**src/rtl/cpu_boot_sequencer_pkg.sv**
```systemverilog
// Shared types and default constants for the CPU boot sequencer.
// Latency: n/a (declarations only).
// Backpressure: n/a.
package cpu_boot_sequencer_pkg;

  // Sequencer phases: load boot words, idle gaps, let the CPU run, hold result.
  typedef enum logic [2:0] {
    ST_IDLE  = 3'd0,
    ST_WRITE = 3'd1,
    ST_GAP   = 3'd2,
    ST_RUN   = 3'd3,
    ST_DONE  = 3'd4
  } boot_state_t;

  localparam logic [31:0] INIT_BASE_DEF = 32'h0200_0000;
  localparam logic [31:0] MBOX_ADDR_DEF = 32'h0200_0000;

  // Index width for a counter over n entries, never narrower than one bit.
  function automatic int idx_w(input int n);
    return (n > 1) ? $clog2(n) : 1;
  endfunction

endpackage

```
**src/rtl/cpu_boot_sequencer_if.sv**
```systemverilog
// CPU store port plus external memory write port and CPU reset line.
// Latency: n/a (wiring only).
// Backpressure: none; stores and writes are single-cycle strobes.
interface cpu_boot_sequencer_if #(
  parameter int DATA_W = 32
) ();
  // CPU data-store side, observed by the sequencer
  logic              Mem_write;
  logic [DATA_W-1:0] WriteData;
  logic [DATA_W-1:0] DataAdr;
  // Sequencer-driven side
  logic              cpu_reset;
  logic              Ext_MemWrite;
  logic [DATA_W-1:0] Ext_WriteData;
  logic [DATA_W-1:0] Ext_DataAdr;

  modport master (
    input  Mem_write, WriteData, DataAdr,
    output cpu_reset, Ext_MemWrite, Ext_WriteData, Ext_DataAdr
  );

  modport slave (
    output Mem_write, WriteData, DataAdr,
    input  cpu_reset, Ext_MemWrite, Ext_WriteData, Ext_DataAdr
  );
endinterface

```
**src/rtl/cpu_boot_sequencer_edge_detect_rise.sv**
```systemverilog
// Rising-edge detector: one-cycle pulse when sig_i goes 0->1.
// Latency: combinational pulse in the cycle sig_i first reads high.
// Backpressure: none.
module edge_detect_rise (
  input  logic clk,
  input  logic reset_n,
  input  logic sig_i,
  output logic edge_o
);

  logic sig_q;

  // Remember last cycle's level; cleared by reset so a level already high
  // at release is seen as an edge on the first clock.
  always_ff @(posedge clk or negedge reset_n) begin
    if (!reset_n) sig_q <= 1'b0;
    else          sig_q <= sig_i;
  end

  assign edge_o = sig_i & ~sig_q;

endmodule

```
**src/rtl/cpu_boot_sequencer.sv**
```systemverilog
// Writes boot words into data memory, releases the CPU, captures result bits from mailbox stores.
// Latency: first boot write one cycle after the start edge; all outputs registered.
// Backpressure: none; CPU stores are sampled every RUN cycle, start edges outside IDLE/DONE are dropped.
module cpu_boot_sequencer
  import cpu_boot_sequencer_pkg::*;
#(
  parameter int                 NUM_INIT   = 2,
  parameter int                 DATA_W     = 32,
  parameter int                 OUT_W      = 8,
  parameter logic [DATA_W-1:0]  INIT_BASE  = DATA_W'(INIT_BASE_DEF),
  parameter int                 GAP_CYCLES = 1,
  parameter logic [DATA_W-1:0]  MBOX_ADDR  = DATA_W'(MBOX_ADDR_DEF)
) (
  input  logic                       clk,
  input  logic                       reset_n,
  input  logic                       CPU_start,
  input  logic [NUM_INIT*DATA_W-1:0] init_data,
  output logic [OUT_W-1:0]           final_output,
  output logic                       busy,
  output logic                       done,
  cpu_boot_sequencer_if.master       bus
);

  localparam int KW = idx_w(NUM_INIT);
  localparam int BW = idx_w(OUT_W);
  localparam logic [KW-1:0] K_LAST   = KW'(NUM_INIT - 1);
  localparam logic [BW-1:0] BIT_LAST = BW'(OUT_W - 1);
  localparam logic [3:0]    GAP_LAST = 4'(GAP_CYCLES - 1);

  boot_state_t       state_q, state_d;
  logic [KW-1:0]     k_q, k_d;
  logic [BW-1:0]     bit_q, bit_d;
  logic [3:0]        gap_q, gap_d;
  logic [OUT_W-1:0]  result_q, result_d;
  logic              cpu_reset_q, cpu_reset_d;
  logic              wr_q, wr_d;
  logic [DATA_W-1:0] adr_q, adr_d;
  logic [DATA_W-1:0] dat_q, dat_d;
  logic              busy_q, busy_d;
  logic              done_q, done_d;
  logic              start_edge;
  logic              mbox_hit;
  logic [DATA_W-1:0] words [NUM_INIT];
  logic              unused_wdata;

  edge_detect_rise u_start_edge (
    .clk     (clk),
    .reset_n (reset_n),
    .sig_i   (CPU_start),
    .edge_o  (start_edge)
  );

  for (genvar i = 0; i < NUM_INIT; i++) begin : g_words
    assign words[i] = init_data[i*DATA_W +: DATA_W];
  end

  // Only the store LSB carries result information.
  assign unused_wdata = ^bus.WriteData[DATA_W-1:1];
  assign mbox_hit     = bus.Mem_write && (bus.DataAdr == MBOX_ADDR);

  // Next-state and next-output logic; outputs derive from the next state so
  // every registered output lines up with the state it belongs to.
  always_comb begin
    state_d  = state_q;
    k_d      = k_q;
    bit_d    = bit_q;
    gap_d    = gap_q;
    result_d = result_q;

    case (state_q)
      ST_IDLE, ST_DONE: begin
        if (start_edge) begin
          state_d  = ST_WRITE;
          k_d      = '0;
          bit_d    = '0;
          result_d = '0;
        end
      end
      ST_WRITE: begin
        state_d = ST_GAP;
        gap_d   = '0;
      end
      ST_GAP: begin
        if (gap_q == GAP_LAST) begin
          if (k_q != K_LAST) begin
            k_d     = k_q + 1'b1;
            state_d = ST_WRITE;
          end else begin
            state_d = ST_RUN;
          end
        end else begin
          gap_d = gap_q + 1'b1;
        end
      end
      ST_RUN: begin
        if (mbox_hit) begin
          result_d[bit_q] = bus.WriteData[0];
          // Bit index saturates at the top bit; the last capture ends the run.
          if (bit_q == BIT_LAST) state_d = ST_DONE;
          else                   bit_d   = bit_q + 1'b1;
        end
      end
      default: state_d = ST_IDLE;
    endcase

    wr_d        = (state_d == ST_WRITE);
    adr_d       = wr_d ? (INIT_BASE + (DATA_W'(k_d) << 2)) : '0;
    dat_d       = wr_d ? words[k_d] : '0;
    cpu_reset_d = (state_d != ST_RUN);
    busy_d      = (state_d == ST_WRITE) || (state_d == ST_GAP) || (state_d == ST_RUN);
    done_d      = (state_d == ST_DONE);
  end

  // State, counters and registered outputs.
  always_ff @(posedge clk or negedge reset_n) begin
    if (!reset_n) begin
      state_q     <= ST_IDLE;
      k_q         <= '0;
      bit_q       <= '0;
      gap_q       <= '0;
      result_q    <= '0;
      cpu_reset_q <= 1'b1;
      wr_q        <= 1'b0;
      adr_q       <= '0;
      dat_q       <= '0;
      busy_q      <= 1'b0;
      done_q      <= 1'b0;
    end else begin
      state_q     <= state_d;
      k_q         <= k_d;
      bit_q       <= bit_d;
      gap_q       <= gap_d;
      result_q    <= result_d;
      cpu_reset_q <= cpu_reset_d;
      wr_q        <= wr_d;
      adr_q       <= adr_d;
      dat_q       <= dat_d;
      busy_q      <= busy_d;
      done_q      <= done_d;
    end
  end

  assign bus.cpu_reset     = cpu_reset_q;
  assign bus.Ext_MemWrite  = wr_q;
  assign bus.Ext_DataAdr   = adr_q;
  assign bus.Ext_WriteData = dat_q;
  assign final_output      = result_q;
  assign busy              = busy_q;
  assign done              = done_q;

endmodule

```
**src/flat_wrapper.sv**
```systemverilog
// flat-port wrapper written by rule: the top's interface ports become plain ports
module cpu_boot_sequencer_flat import cpu_boot_sequencer_pkg::*;
#(
  parameter int                 NUM_INIT   = 2,
  parameter int                 DATA_W     = 32,
  parameter int                 OUT_W      = 8,
  parameter logic [DATA_W-1:0]  INIT_BASE  = DATA_W'(INIT_BASE_DEF),
  parameter int                 GAP_CYCLES = 1,
  parameter logic [DATA_W-1:0]  MBOX_ADDR  = DATA_W'(MBOX_ADDR_DEF)
)
  (clk, reset_n, CPU_start, init_data, final_output, busy, done, bus_Mem_write, bus_WriteData, bus_DataAdr, bus_cpu_reset, bus_Ext_MemWrite, bus_Ext_WriteData, bus_Ext_DataAdr);
  cpu_boot_sequencer_if #(.DATA_W(DATA_W)) bus_i ();
  input  logic clk;
  input  logic reset_n;
  input  logic CPU_start;
  input  logic [NUM_INIT*DATA_W-1:0] init_data;
  output logic [OUT_W-1:0] final_output;
  output logic busy;
  output logic done;
  input wire logic [$bits(bus_i.Mem_write)-1:0] bus_Mem_write;
  input wire logic [$bits(bus_i.WriteData)-1:0] bus_WriteData;
  input wire logic [$bits(bus_i.DataAdr)-1:0] bus_DataAdr;
  output wire logic [$bits(bus_i.cpu_reset)-1:0] bus_cpu_reset;
  output wire logic [$bits(bus_i.Ext_MemWrite)-1:0] bus_Ext_MemWrite;
  output wire logic [$bits(bus_i.Ext_WriteData)-1:0] bus_Ext_WriteData;
  output wire logic [$bits(bus_i.Ext_DataAdr)-1:0] bus_Ext_DataAdr;
  assign bus_i.Mem_write = bus_Mem_write;
  assign bus_i.WriteData = bus_WriteData;
  assign bus_i.DataAdr = bus_DataAdr;
  assign bus_cpu_reset = bus_i.cpu_reset;
  assign bus_Ext_MemWrite = bus_i.Ext_MemWrite;
  assign bus_Ext_WriteData = bus_i.Ext_WriteData;
  assign bus_Ext_DataAdr = bus_i.Ext_DataAdr;
  cpu_boot_sequencer #(.NUM_INIT(NUM_INIT), .DATA_W(DATA_W), .OUT_W(OUT_W), .INIT_BASE(INIT_BASE), .GAP_CYCLES(GAP_CYCLES), .MBOX_ADDR(MBOX_ADDR)) u_core (.clk(clk), .reset_n(reset_n), .CPU_start(CPU_start), .init_data(init_data), .final_output(final_output), .busy(busy), .done(done), .bus(bus_i));
endmodule
```
**config.mk**
```make
export PLATFORM = ihp-sg13g2
export DESIGN_NAME = cpu_boot_sequencer_flat
export DESIGN_NICKNAME = d
export VERILOG_FILES = /design/src/rtl/cpu_boot_sequencer_pkg.sv /design/src/rtl/cpu_boot_sequencer_if.sv /design/src/rtl/cpu_boot_sequencer_edge_detect_rise.sv /design/src/rtl/cpu_boot_sequencer.sv /design/src/flat_wrapper.sv
export SDC_FILE = /design/constraint.sdc
export NUM_CORES = 1
export LEC_CHECK = 0
export BUFFER_PORTS_ARGS = -buffer_cell sg13g2_buf_2
export CAP_MARGIN = 20
export CORE_MARGIN = 20
export CORE_UTILIZATION = 44
export DETAILED_ROUTE_END_ITERATION = 10
export PLACE_DENSITY = 0.8
export REMOVE_ABC_BUFFERS = 1
export SLEW_MARGIN = 25
export SYNTH_ARGS = -nofsm -noshare
export SYNTH_HDL_FRONTEND = slang
export SYNTH_SLANG_ARGS = --single-unit
```
**constraint.sdc**
```tcl
create_clock -name clk -period 1.5 [get_ports clk]
set_input_delay 0.15 -clock clk [delete_from_list [all_inputs] [get_ports clk]]
set_output_delay 0.15 -clock clk [all_outputs]
set_load 0.005 [all_outputs]
```
Yosys cells after proc, flatten, opt, wreduce, memory -nomap -nowiden
Index checks and enable logic that the tools add are counted.
{"block": "word_totals", "ff_bits": 88, "inputBits": 132}
{"block": "classes", "add_sub_neg": 4, "order_cmp": 3, "eq_ne": 15, "muxes": 27, "n_bitwise": 3, "reduce_logical": 12}
{"operator": "2-to-1 mux 32 bit", "n": 5}
{"operator": "== test 32 x 26 -> 1 bit, second input constant", "n": 1}
{"operator": "adder 26 x 3 -> 27 bit, first input constant", "n": 1}
{"operator": "2-to-1 mux 3 bit", "n": 7}
{"operator": "2-to-1 mux 8 bit", "n": 2}
{"operator": "one-hot mux 8 bit (2 select lines)", "n": 1}
{"operator": "== test 3 x 2 -> 1 bit, second input constant", "n": 4}
{"operator": "one-hot mux 3 bit (4 select lines)", "n": 1}
{"operator": "== test 3 bit, second input constant", "n": 3}
{"operator": "bitwise mux 8 bit", "n": 1}
{"operator": "one-hot mux 4 bit (2 select lines)", "n": 1}
{"operator": "== test 3 x 1 -> 1 bit, second input constant", "n": 2}
{"operator": "one-hot mux 3 bit (2 select lines)", "n": 1}
{"operator": "adder 4 x 1 -> 4 bit, second input constant", "n": 1}
{"operator": "logical NOT 4 bit", "n": 1}
{"operator": "less-than comparator 3 x 4 -> 1 bit, second input constant", "n": 1}
{"operator": "2-to-1 mux 1 bit", "n": 4}
{"operator": "2-to-1 mux 4 bit", "n": 1}
{"operator": "inequality test 2 x 1 -> 1 bit, second input constant", "n": 2}
{"operator": "inequality test 2 bit, second input constant", "n": 2}
{"operator": "AND reduction 4 bit", "n": 1}
{"operator": "nonzero test 2 bit", "n": 2}
{"operator": "adder 3 x 1 -> 3 bit, second input constant", "n": 1}
{"operator": "demux 1 bit (select 3 bit)", "n": 1}
{"operator": "other kinds (15)", "n": 17}

Longest topological paths before layout
Gate-level depths: netlist of run 1.
{"block": "logic_depth", "word_depth": 9, "mapped_depth": 7, "ltp_nobuf": 6}

Hierarchy
A second synthesis of run 1 with hierarchy kept.
{"block": "unflattened", "cells_unflattened": 320, "hier_area_um2": 5210.9}
{"mod": "cpu_boot_sequencer", "n_inst": 1, "cells_each": 318, "area_each_um2": 5149.2, "seq_area_each_um2": 2694.4}
{"mod": "edge_detect_rise", "n_inst": 1, "cells_each": 2, "area_each_um2": 61.7, "seq_area_each_um2": 49.0}

Worst setup path before layout of run 1
No wires, ideal clock.
{"block": "synth_timing", "path_type": "register -> register", "startpoint": "register u_core.gap_q[0]", "endpoint": "register u_core.dat_q[22] (netlist: u_core.bus.Ext_WriteData[22])", "arrival_time_ns": 0.991, "slack_ns": 0.382, "stages_incl_launch_ff": 8, "n_path_buf": 2, "synth_period_minus_slack_ns": 1.118, "cell_sequence": "dfrbpq_1 or4_1 nor2_1 a22oi_1 or2_1 buf_1 buf_1 a21oi_1"}
{"block": "synth_between", "elab_chain_len": 8, "word_cells_on_any_way": 11, "classes_between": "1 x eq/ne; 8 x mux; 1 x bitwise; 1 x reduce/logical"}
{"element": "start: declaration", "line_no": "cpu_boot_sequencer.sv:33", "text": "logic [3:0] gap_q, gap_d;"}
{"element": "start signal: assignment", "line_no": "cpu_boot_sequencer.sv:132", "text": "gap_q <= gap_d;"}
{"element": "logical NOT 4 bit *", "line_no": "cpu_boot_sequencer.sv:84", "text": "if (gap_q == GAP_LAST) begin"}
{"element": "2-to-1 mux 1 bit", "line_no": "cpu_boot_sequencer.sv:84"}
{"element": "one-hot mux 1 bit (2 select lines)", "line_no": "cpu_boot_sequencer.sv:70", "text": "case (state_q)"}
{"element": "inverter 1 -> 2 bit (not written as such)", "line_no": "cpu_boot_sequencer.sv:108", "text": "dat_d = wr_d ? words[k_d] : '0;"}
{"element": "2-to-1 mux 32 bit (not written as such) (3 in a row)", "line_no": "cpu_boot_sequencer.sv:108"}
{"element": "2-to-1 mux 32 bit *", "line_no": "cpu_boot_sequencer.sv:108"}
{"element": "net u_core.dat_d[22]", "line_no": "cpu_boot_sequencer.sv:38", "text": "logic [DATA_W-1:0] dat_q, dat_d;"}
{"element": "end signal: assignment", "line_no": "cpu_boot_sequencer.sv:137", "text": "dat_q <= dat_d;"}
{"element": "end: declaration", "line_no": "cpu_boot_sequencer.sv:38"}
The timed path passes the listed nets; every way through them passes the cells marked *. The select of a mux whose other input is x is not followed.
A chain may end at the register's enable or synchronous reset.

Worst setup path in the final report of run 1
{"block": "layout_timing", "startpoint": "register u_core.gap_q[0]", "endpoint": "register u_core.dat_q[14] (netlist: u_core.bus.Ext_WriteData[14])"}
The elaborated chain is that of the path after synthesis.

==> impl_metrics.toml, run 1 <==
[setup_path]
startpoint_type = "flip-flop"
cp.arrival_ps = 1490
endpoint_kind = "flip-flop"
critPathKind = "reg2reg"
crit_required_ps = 1610
path_max_fanout = 8

[clock_tree]
path_clk_slew_ps = 50
cts_tree = "done"
cts_htree_levels = 3
cts_num_sinks = 56
worstSkewPairLatency_ps = 240
cts_resized = 0
cts_buffers = 9
max-clock-path-buffers = 2
clockRootBuffer = "buf_4"

[routing]
route.vias.total = 2641
viasPerCell = 5.368
ant_nets = 0
drc = 0
drt_iter0_markers = 146
firstDrtPassIters = 4
finalWirelength_mm = 13.19
routedWlPerCell_um = 26.81

[final_layout]
synthToLayoutAreaGrowth_pct = 30.47
antenna_cells = 0
utilization = 0.6087
nFillCells = 578
nets = 626
final_layout_size_suffix_gt1_frac = 0.3272

[logic_synthesis]
yosys.area.top_type = "dfrbpq_1"
ys_ff_latch = 56
synth.cell_area_um2 = 5097
synth_top_area_share = 0.5383
synth_cells = 317
avgSynthCellArea_um2 = 16.08
ys.flop_type = "dfrbpq_1"
synth_area_leaders = "dfrbpq_1 54%, nand2_1 10%, a21oi_1 6.4%"
yosys_warnings = 1
ys_seq_area_frac = 0.5383
synth_cell_types = 30

[die]
die-area_um2 = 21790
die_height_um = 147.6
ios = 208
coreArea_um2 = 10920
nWellTaps = 0
die_w_um = 147.6
initial_core_util = 0.4665
placement_rows = 27

[placement]
gp_congestion = 0.6200
io_buffer_count = 146
dp_hpwl_mm = 11.14
place_ws_ps = 142.8

[timing]
min_period_over_period = 0.9202
fin_skew_ps = 9.089
finalWorstSetupSlack_ps = 119.7
slew_violations = 0
fin_crit_ps = 1380
setup_violations = 0
clock.fmax_ghz = 0.7245
hold_viol_final = 0
maxSlewHeadroom = 0.9042
drv_fanout = 0
grt_setup_unrepaired = "no"
tightest_slew_ps = 240.2
fin_tns_setup_ps = 0

[global_route]
grt_max_degree = 9
grt_pass1_wl_mm = 19.25
grt_antenna_before_repair = 0
globalRouteTotalUtil = 0.08126
overflow = 0
grt_pass1_vias = 2669

[power_and_ir_drop]
p_leak_nw = 304.9
vdd_drop_max_v = 0.008089
p_per_area_nw_per_um2 = 597.8

[hold_path]
hold_class = "in2reg"

[run_status]
outcome = "complete, no violations"

[job]
cap_violations = 0
-- cell usage after synthesis, types with 2 or more instances --
| cell | n |
|---|---|
| buf_1 | 39 |
| nor2_1 | 7 |
| o21ai_1 | 14 |
| nor3_1 | 6 |
| buf_2 | 5 |
| nand3_1 | 3 |
| nor2b_1 | 7 |
| a21oi_1 | 36 |
| a221oi_1 | 2 |
| nand4_1 | 10 |
| or2_1 | 3 |
| mux2_1 | 10 |
| buf_8 | 3 |
| nand2_1 | 73 |
| a22oi_1 | 3 |
| and2_1 | 12 |
| inv_1 | 9 |
| and4_1 | 2 |
| dfrbpq_1 | 56 |
| nor4_1 | 7 |
-- flip-flops by register name (all words and copies together), names as in the netlist --
name,flops
u_core.final_output,8
u_core.k_q,1
u_core.bus.Ext_DataAdr,2
u_core.u_start_edge.sig_q,1
u_core.state_q,2
u_core.gap_q,4
u_core.busy,1
u_core.bus.cpu_reset,1
u_core.bit_q,3
u_core.done,1
u_core.bus.Ext_WriteData,32
-- layout by cell type, fill, tap and decap left out, types with 9 or more instances in the layout --
master | Yosys | routed
a21oi_1 | 36 | 36
and2_1 | 12 | 12
buf_1 | 39 | 36
buf_2 | 5 | 147
buf_4 | 0 | 9
dfrbpq_1 | 56 | 56
inv_1 | 9 | 9
mux2_1 | 10 | 10
nand2_1 | 73 | 73
nand4_1 | 10 | 10
o21ai_1 | 14 | 14
tielo | 1 | 30
-- cell families (layout without fill, tap and decap cells) --
group	Yosys count	after routing	share of synthesized area
AO/OA/AOI/OAI	57	57	0.1064
buffers and inverters	57	203	0.09007
flip-flops	56	56	0.5383
multiplexers	10	10	0.03560
other	1	30	0.001424
AND/OR/NAND/NOR	136	136	0.2282
-- what timing repair did --
action,CTS,global route
setup buffers,0,0
endpoints found under the hold margin,1,0
hold buffers,1,0
-- report_power, final --
group	switching, mW	internal [mW]	total, mW
combinational	0.605	0.430	1.04
sequential	0.0804	2.33	2.41
clock	0.307	0.222	0.529
-- metrics by stage --
stage | instances | area (um2) | power (mW) | hold WS [ps]
floorplan | 299 | 4908 | 2.950 | 182.2
global placement | 482 | 6503 | 3.423 | 248.8
detailed placement | 482 | 6503 | 3.464 | 249.4
CTS | 492 | 6650 | 3.986 | 70.31
global route | 492 | 6650 | 4.161 | 58.64
finish | 492 | 6650 | 3.975 | 80.77
-- cell type report --
class                   instances  area [um2]  share of cell area
flip-flops and latches         56        2743              0.4126
inverters                      10       59.88            0.009004
clock buffers                   9       130.6             0.01965
multi-input cells             203        1887              0.2838
tie cells                      30       217.7             0.03274
repair buffers                184        1611              0.2423
-- metal layers --
layer	GRT usage	part of all wire	wire (um)
Metal5	0	0	0
Metal3	0.1154	0.41	5350
Metal2	0.2217	0.57	7494
Metal4	0.001492	0.026	345
-- worst max-delay path, stage by stage, from the launching register on --
cell and delay [ps]:
dfrbpq_1 250, or4_1 290, nor4_2 160, a21oi_2 80, buf_1 170, buf_1 170
nand2_1 70, a21oi_1 70
-- path summary, 6_finish.rpt --
kind | end | startpoint | cells after the start | slack [ps]
min in group asynchronous | u_core.bus.Ext_WriteData[9] | reset_n | 1 | 120
hold reg to reg | u_core.gap_q[3] | u_core.gap_q[3] | 2 | 320
setup reg to reg | u_core.bus.Ext_WriteData[14] | u_core.gap_q[0] | 7 | 120
max in group asynchronous | u_core.final_output[1] | reset_n | 3 | 870
setup / recovery | u_core.bus.Ext_WriteData[14] | u_core.gap_q[0] | 7 | 120
hold / removal | u_core.bus.Ext_WriteData[26] | init_data[26] | 3 | 80
Note: power is estimated with default switching activity, not from simulation.
==> inputs of run 2 (changes only) <==
--- a/config.mk
+++ b/config.mk
@@ -8,4 +8,5 @@
 export BUFFER_PORTS_ARGS = -buffer_cell sg13g2_buf_2
 export CAP_MARGIN = 20
+export CORE_ASPECT_RATIO = 0.8
 export CORE_MARGIN = 20
 export CORE_UTILIZATION = 44
==> constraint.sdc (replaced) <==
create_clock -name clk -period 1.5 [get_ports clk]
set_input_delay 0.15 -clock clk [delete_from_list [all_inputs] [get_ports clk]]
set_output_delay 0.15 -clock clk [all_outputs]
set_load 0.05 [all_outputs]
==> run 2 against run 1 <==
  * First-iteration DRC count decreased by 17%
  * Clock skew fell by 2.4 ps
  * Sequential share of layout area shrank 0.21 points
  * Largest cell class unchanged
==> impl_metrics.toml, run 2 (same netlist as run 1, synthesis figures left out) <==
[routing]
firstDrtPassIters = 4
drt_iter0_markers = 121
viasPerCell = 5.451
routedWlPerCell_um = 27.16
route.vias.total = 2671
ant_nets = 0
finalWirelength_mm = 13.31
drc = 0

[placement]
dp.cells = 480
gp_congestion = 0.6332
io_buffer_count = 146
place_ws_ps = 159.5
dp_hpwl_mm = 11.26
place_area_um2 = 6534

[setup_path]
crit_required_ps = 1610
critPathKind = "in2reg"
slowest_stage = "dlygate4sd3_1"
critPathBufInv = 4
cpMostUsedCell = "buf_2"
path_cells = "dlygate4sd3_1, buf_2, nor2b_1, nand2_2, a21oi_2, buf_2, buf_1, nand2_1, a21oi_1"
regToRegSetupSlack_ps = 170
startpoint_type = "input pin"
path_max_fanout = 8
endpoint_kind = "flip-flop"
crit_family = "buffers and inverters"
slowest_delay_ps = 340
cp.arrival_ps = 1460

[global_route]
grt_max_degree = 9
grt_pass1_vias = 2831
globalRouteTotalUtil = 0.08353
overflow = 0
grt_pass1_wl_mm = 19.91
grt_antenna_before_repair = 0

[clock_tree]
cts_buffers = 9
cts_tree = "done"
path_clk_slew_ps = 50
worstSkewPairLatency_ps = 240
cts_num_sinks = 56
clockRootBuffer = "buf_4"
max-clock-path-buffers = 2
cts_htree_levels = 3
cts_setup_buffers = 0

[final_layout]
final_cell_count_no_fill = 490
nFillCells = 562
layout_common_cells = "150 x buf_2, 72 x nand2_1, 56 x dfrbpq_1, 36 x a21oi_1, 30 x tielo"
fin_area_um2 = 6684
synthToLayoutAreaGrowth_pct = 31.15
seqCellArea_um2 = 2743
largest_register_ffs = 32
nets = 624
final_common_cell = "buf_2"
final_layout_size_suffix_gt1_frac = 0.3429
multi_input_area_um2 = 1891
antenna_cells = 0

[timing]
slew_violations = 0
grt_setup_unrepaired = "no"
drv_fanout = 0
min_period_over_period = 0.8978
tightest_slew_ps = 231.9
whs_ps = 69.68
fin_skew_ps = 6.651
clock.fmax_ghz = 0.7426
setup_violations = 0
fin_crit_ps = 1347
hold_viol_final = 0
maxSlewHeadroom = 0.9075
finalWorstSetupSlack_ps = 153.3

[die]
die_height_um = 136.3
nWellTaps = 0
die_w_um = 160.3
placement_rows = 24
ios = 208
initial_core_util = 0.4682
coreArea_um2 = 10890
die-area_um2 = 21850

[power_and_ir_drop]
clockPowerShare = 0.120
p_per_area_nw_per_um2 = 653.6
p_leak_nw = 304.1
p_int_mw = 3.037
swShare = 0.3048
combPwrFrac = 0.325
switchingPower_mw = 1.332
p_seq_frac = 0.555
vdd_drop_max_v = 0.01055

[hold_path]
hold_class = "in2reg"

[job]
cap_violations = 0

[run_status]
outcome = "complete, no violations"
-- run 2: cell count changes in the layout (fill, tap and decap cells not counted) --
cell,delta
buf_2,+3
nand2_1,-1
buf_8,+2
buf_4,+1
buf_1,-8
nand2_2,+1
-- run 2: worst register-to-register path: stages, from the launching register on --
cell and delay [ps]:
dfrbpq_1 250, or4_1 300, nor2_1 80, a22oi_1 70, or2_1 160, buf_4 110
buf_1 140, a21oi_1 100
-- run 2: routing by layer --
layer / global-route usage / wire, um / vias to the layer above
Metal3: 0.1397 / 6522 / 63
Metal4: 0 / 374 / 4
Metal1: - / - / 1400
Metal5: 0 / 24 / -
Metal2: 0.2033 / 6384 / 1204
-- run 2: final timing paths --
check | startpoint | end | cells after the start
worst min register to register | u_core.gap_q[3] | u_core.gap_q[3] | 2
worst max register to register | u_core.gap_q[0] | u_core.bus.Ext_WriteData[2] | 7
min in group asynchronous | reset_n | u_core.bus.Ext_DataAdr[25] | 1
max in group asynchronous | reset_n | u_core.final_output[2] | 3
worst min-delay path | init_data[5] | u_core.bus.Ext_WriteData[5] | 3
worst max-delay path | CPU_start | u_core.bus.Ext_WriteData[22] | 9
-- run 2: final cells by class --
cell class / count / area share
clock buffer: 9 / 0.01954
sequential: 56 / 0.4104
inverter: 10 / 0.008958
multi-input combinational: 203 / 0.2828
timing repair buffer: 182 / 0.2457
tie: 30 / 0.03257
-- run 2: through the flow --
step / setup TNS, ps / utilization / total power [mW]
after global placement: 0 / 0.6002 / 3.832
after detailed placement: 0 / 0.6002 / 3.877
final: 0 / 0.6140 / 4.369
after floorplan: -3631 / - / 3.298
after CTS: 0 / 0.6137 / 4.388
after global routing: 0 / 0.6140 / 4.582
-- run 2: what timing repair did --
item	4_1_cts	5_1_grt
endpoints found under the setup margin	0	4
hold buffers	1	0
endpoints found under the hold margin	1	0
gates resized for setup	0	1
-- run 2: power by group through the flow --
stage | Sequential, mW | Combinational (mW) | Clock, mW
detailed placement | 2.46 | 1.42 | 0
floorplan | 2.71 | 0.588 | 0
global placement | 2.45 | 1.38 | 0
finish | 2.43 | 1.42 | 0.523
global route | 2.44 | 1.55 | 0.593
CTS | 2.43 | 1.42 | 0.536
==> inputs of run 3 (changes only) <==
--- a/config.mk
+++ b/config.mk
@@ -6,11 +6,12 @@
 export NUM_CORES = 1
 export LEC_CHECK = 0
+export ABC_AREA = 1
 export BUFFER_PORTS_ARGS = -buffer_cell sg13g2_buf_2
 export CAP_MARGIN = 20
 export CORE_ASPECT_RATIO = 0.8
 export CORE_MARGIN = 20
-export CORE_UTILIZATION = 44
+export CORE_UTILIZATION = 45
 export DETAILED_ROUTE_END_ITERATION = 10
-export PLACE_DENSITY = 0.8
+export PLACE_DENSITY = 0.81
 export REMOVE_ABC_BUFFERS = 1
 export SLEW_MARGIN = 25
==> constraint.sdc (replaced) <==
create_clock -name clk -period 1.5 [get_ports clk]
set_input_delay 0.3 -clock clk [delete_from_list [all_inputs] [get_ports clk]]
set_output_delay 0.3 -clock clk [all_outputs]
set_load 0.05 [all_outputs]
==> run 3 against run 2 <==
  * Cell count increased by 7.6%
  * Fmax shrank 0.25%
  * Critical endpoint is now u_core.bus.Ext_WriteData[8]
  * Global-route usage is 0.51 points lower
  * Sequential power is 18% lower
  * Register-to-register slack worse by 20 ps
  * Synthesized area increased by 3.3%
  * Largest power group unchanged
  * Clock skew shrank 0.65 ps
  * Sequential share of layout area is 0.97 points lower
  * Synthesized cell count grew 9.5%
  * Critical path depth did not move
  * Count of clock-buffer cells in the layout stayed put
==> impl_metrics.toml, run 3 <==
[run_status]
outcome = "complete, no violations"

[global_route]
grt-busiest-layer = "Metal2"
grt_use_metal3 = 0.1249
grt_pass1_vias = 2841
globalRouteTotalUtil = 0.07845
use_metal2 = 0.1959
grt_antenna_before_repair = 0
overflow = 0
metal4_usage = 0.003449
grt_max_degree = 9
grt_pass1_wl_mm = 18.96

[clock_tree]
worstSkewPairLatency_ps = 240
clockRootBuffer = "buf_4"
cts_buffers = 9
path_clk_slew_ps = 50
cts_tree = "done"
cts_num_sinks = 56
hold_buffers = 0
max-clock-path-buffers = 2
cts_htree_levels = 3

[power_and_ir_drop]
power_mw = 2.735
p_per_area_nw_per_um2 = 399.6
p_leak_nw = 290.3
vdd_drop_max_v = 0.004131

[logic_synthesis]
synth_cells = 347
yosys_warnings = 1
ys_seq_area_frac = 0.5210
avgSynthCellArea_um2 = 15.17
synth_commonest_cells = "56 x dfrbpq_1, 46 x nand2_1, 39 x a21oi_1"
synth_top_area_share = 0.5210
synth.cell_area_um2 = 5265
ys_ff_latch = 56
synth_cell_types = 22
ys.flop_type = "dfrbpq_1"
yosysMostFrequentCell = "dfrbpq_1"
synth_area_leaders = "dfrbpq_1 52%, a21oi_1 6.7%, nor3_1 6.4%"
yosys.area.top_type = "dfrbpq_1"

[setup_path]
critPathKind = "reg2reg"
startpoint_type = "flip-flop"
crit_required_ps = 1600
cp.arrival_ps = 1450
path_max_fanout = 8
endpoint_kind = "flip-flop"

[final_layout]
final_layout_size_suffix_gt1_frac = 0.3264
final_common_cell = "buf_2"
multi_input_area_um2 = 1974
nets = 661
layout_common_cells = "152 x buf_2, 56 x dfrbpq_1, 46 x nand2_1, 39 x a21oi_1, 37 x nor3_1"
largest_register_ffs = 32
fin_area_um2 = 6846
seqCellArea_um2 = 2743
synthToLayoutAreaGrowth_pct = 30.01
utilization = 0.6263
nFillCells = 598
antenna_cells = 0

[placement]
io_buffer_count = 146
dp_hpwl_mm = 11.18
place_ws_ps = 54.10
gp_congestion = 0.5923
place_area_um2 = 6706

[timing]
slew_violations = 0
fin_skew_ps = 5.997
maxSlewHeadroom = 0.8562
whs_ps = 166.3
grt_setup_unrepaired = "no"
hold_viol_final = 0
clock.fmax_ghz = 0.7407
min_period_over_period = 0.9000
finalWorstSetupSlack_ps = 150.0
drv_fanout = 0
tightest_slew_ps = 360.7
setup_violations = 0
fin_crit_ps = 1350

[routing]
dr_wl_metal4_um = 299
wirelength_metal2_mm = 7.094
wl_metal3_mm = 5.553
firstDrtPassIters = 4
ant_nets = 0
drc = 0
route.vias.total = 2719
finalWirelength_mm = 12.95
drt_iter0_markers = 144
viasPerCell = 5.159
routedWlPerCell_um = 24.57

[die]
coreArea_um2 = 10930
die_height_um = 136.8
nWellTaps = 0
ios = 208
die_w_um = 160.9
die-area_um2 = 22010
initial_core_util = 0.4817
placement_rows = 24

[hold_path]
hold_class = "in2reg"

[job]
cap_violations = 0
run 3: changes by cell type after synthesis, moves of 7 or more:
cell / change
and2_1: -11
inv_1: +7
mux2_1: -10
nand2_1: -27
nand2b_1: +10
nand3_1: +10
nor2_1: +17
nor2b_1: +27
nor3_1: +31
o21ai_1: -9
run 3: layer usage:
metal   part of all wire  up-vias
Metal1                 -     1482
Metal2              0.55     1201
Metal3              0.43       36
Metal4             0.023        0
Metal5                 0        -
run 3: final cells by class:
cell class / count / area share
inverters: 16 / 0.01272
flip-flops and latches: 56 / 0.4007
tie cells: 30 / 0.03180
clock buffers: 9 / 0.01908
repair buffers: 190 / 0.2473
multi-input cells: 226 / 0.2884
run 3: power by group:
| group | internal [mW] | switching (mW) | total (mW) |
|---|---|---|---|
| Combinational | 0.0987 | 0.129 | 0.228 |
| Sequential | 1.99 | 0.000198 | 1.99 |
| Clock | 0.221 | 0.295 | 0.517 |
run 3: timing repair:
| item | 4_1_cts | 5_1_grt |
|---|---|---|
| setup buffers | 0 | 1 |
| setup endpoints to repair | 0 | 4 |
| resized for setup | 0 | 1 |
run 3: kinds of logic after synthesis:
kind of cell,after synthesis,synth area share
buffers and inverters,64,0.1027
flip-flops,56,0.5210
AND/OR/NAND/NOR,181,0.2967
AO/OA/AOI/OAI,45,0.07822
other,1,0.001378
run 3: stage by stage:
stage / std cells / setup TNS (ps)
final: 527 / 0
after global routing: 527 / 0
after CTS: 526 / 0
after detailed placement: 517 / 0
after global placement: 517 / 0
after floorplan: 328 / -28230
run 3: critical path, stage by stage, from the launching register on:
cell	delay [ps]
dfrbpq_1	200
nand2b_1	120
nor3_2	150
buf_1	120
nand2_1	50
a21oi_1	100
nand3_1	110
buf_4	110
buf_1	140
nor3_1	110
run 3: worst paths after layout:
check / cells after the start / endpoint / start / slack [ps]
max in group asynchronous: 3 / u_core.bus.Ext_WriteData[3] / reset_n / 710
hold / removal: 1 / u_core.u_start_edge.sig_q / CPU_start / 170
setup reg to reg: 9 / u_core.bus.Ext_WriteData[8] / u_core.gap_q[0] / 150
hold reg to reg: 2 / u_core.final_output[2] / u_core.final_output[2] / 290
setup / recovery: 9 / u_core.bus.Ext_WriteData[8] / u_core.gap_q[0] / 150
min in group asynchronous: 1 / u_core.bus.Ext_WriteData[28] / reset_n / 270
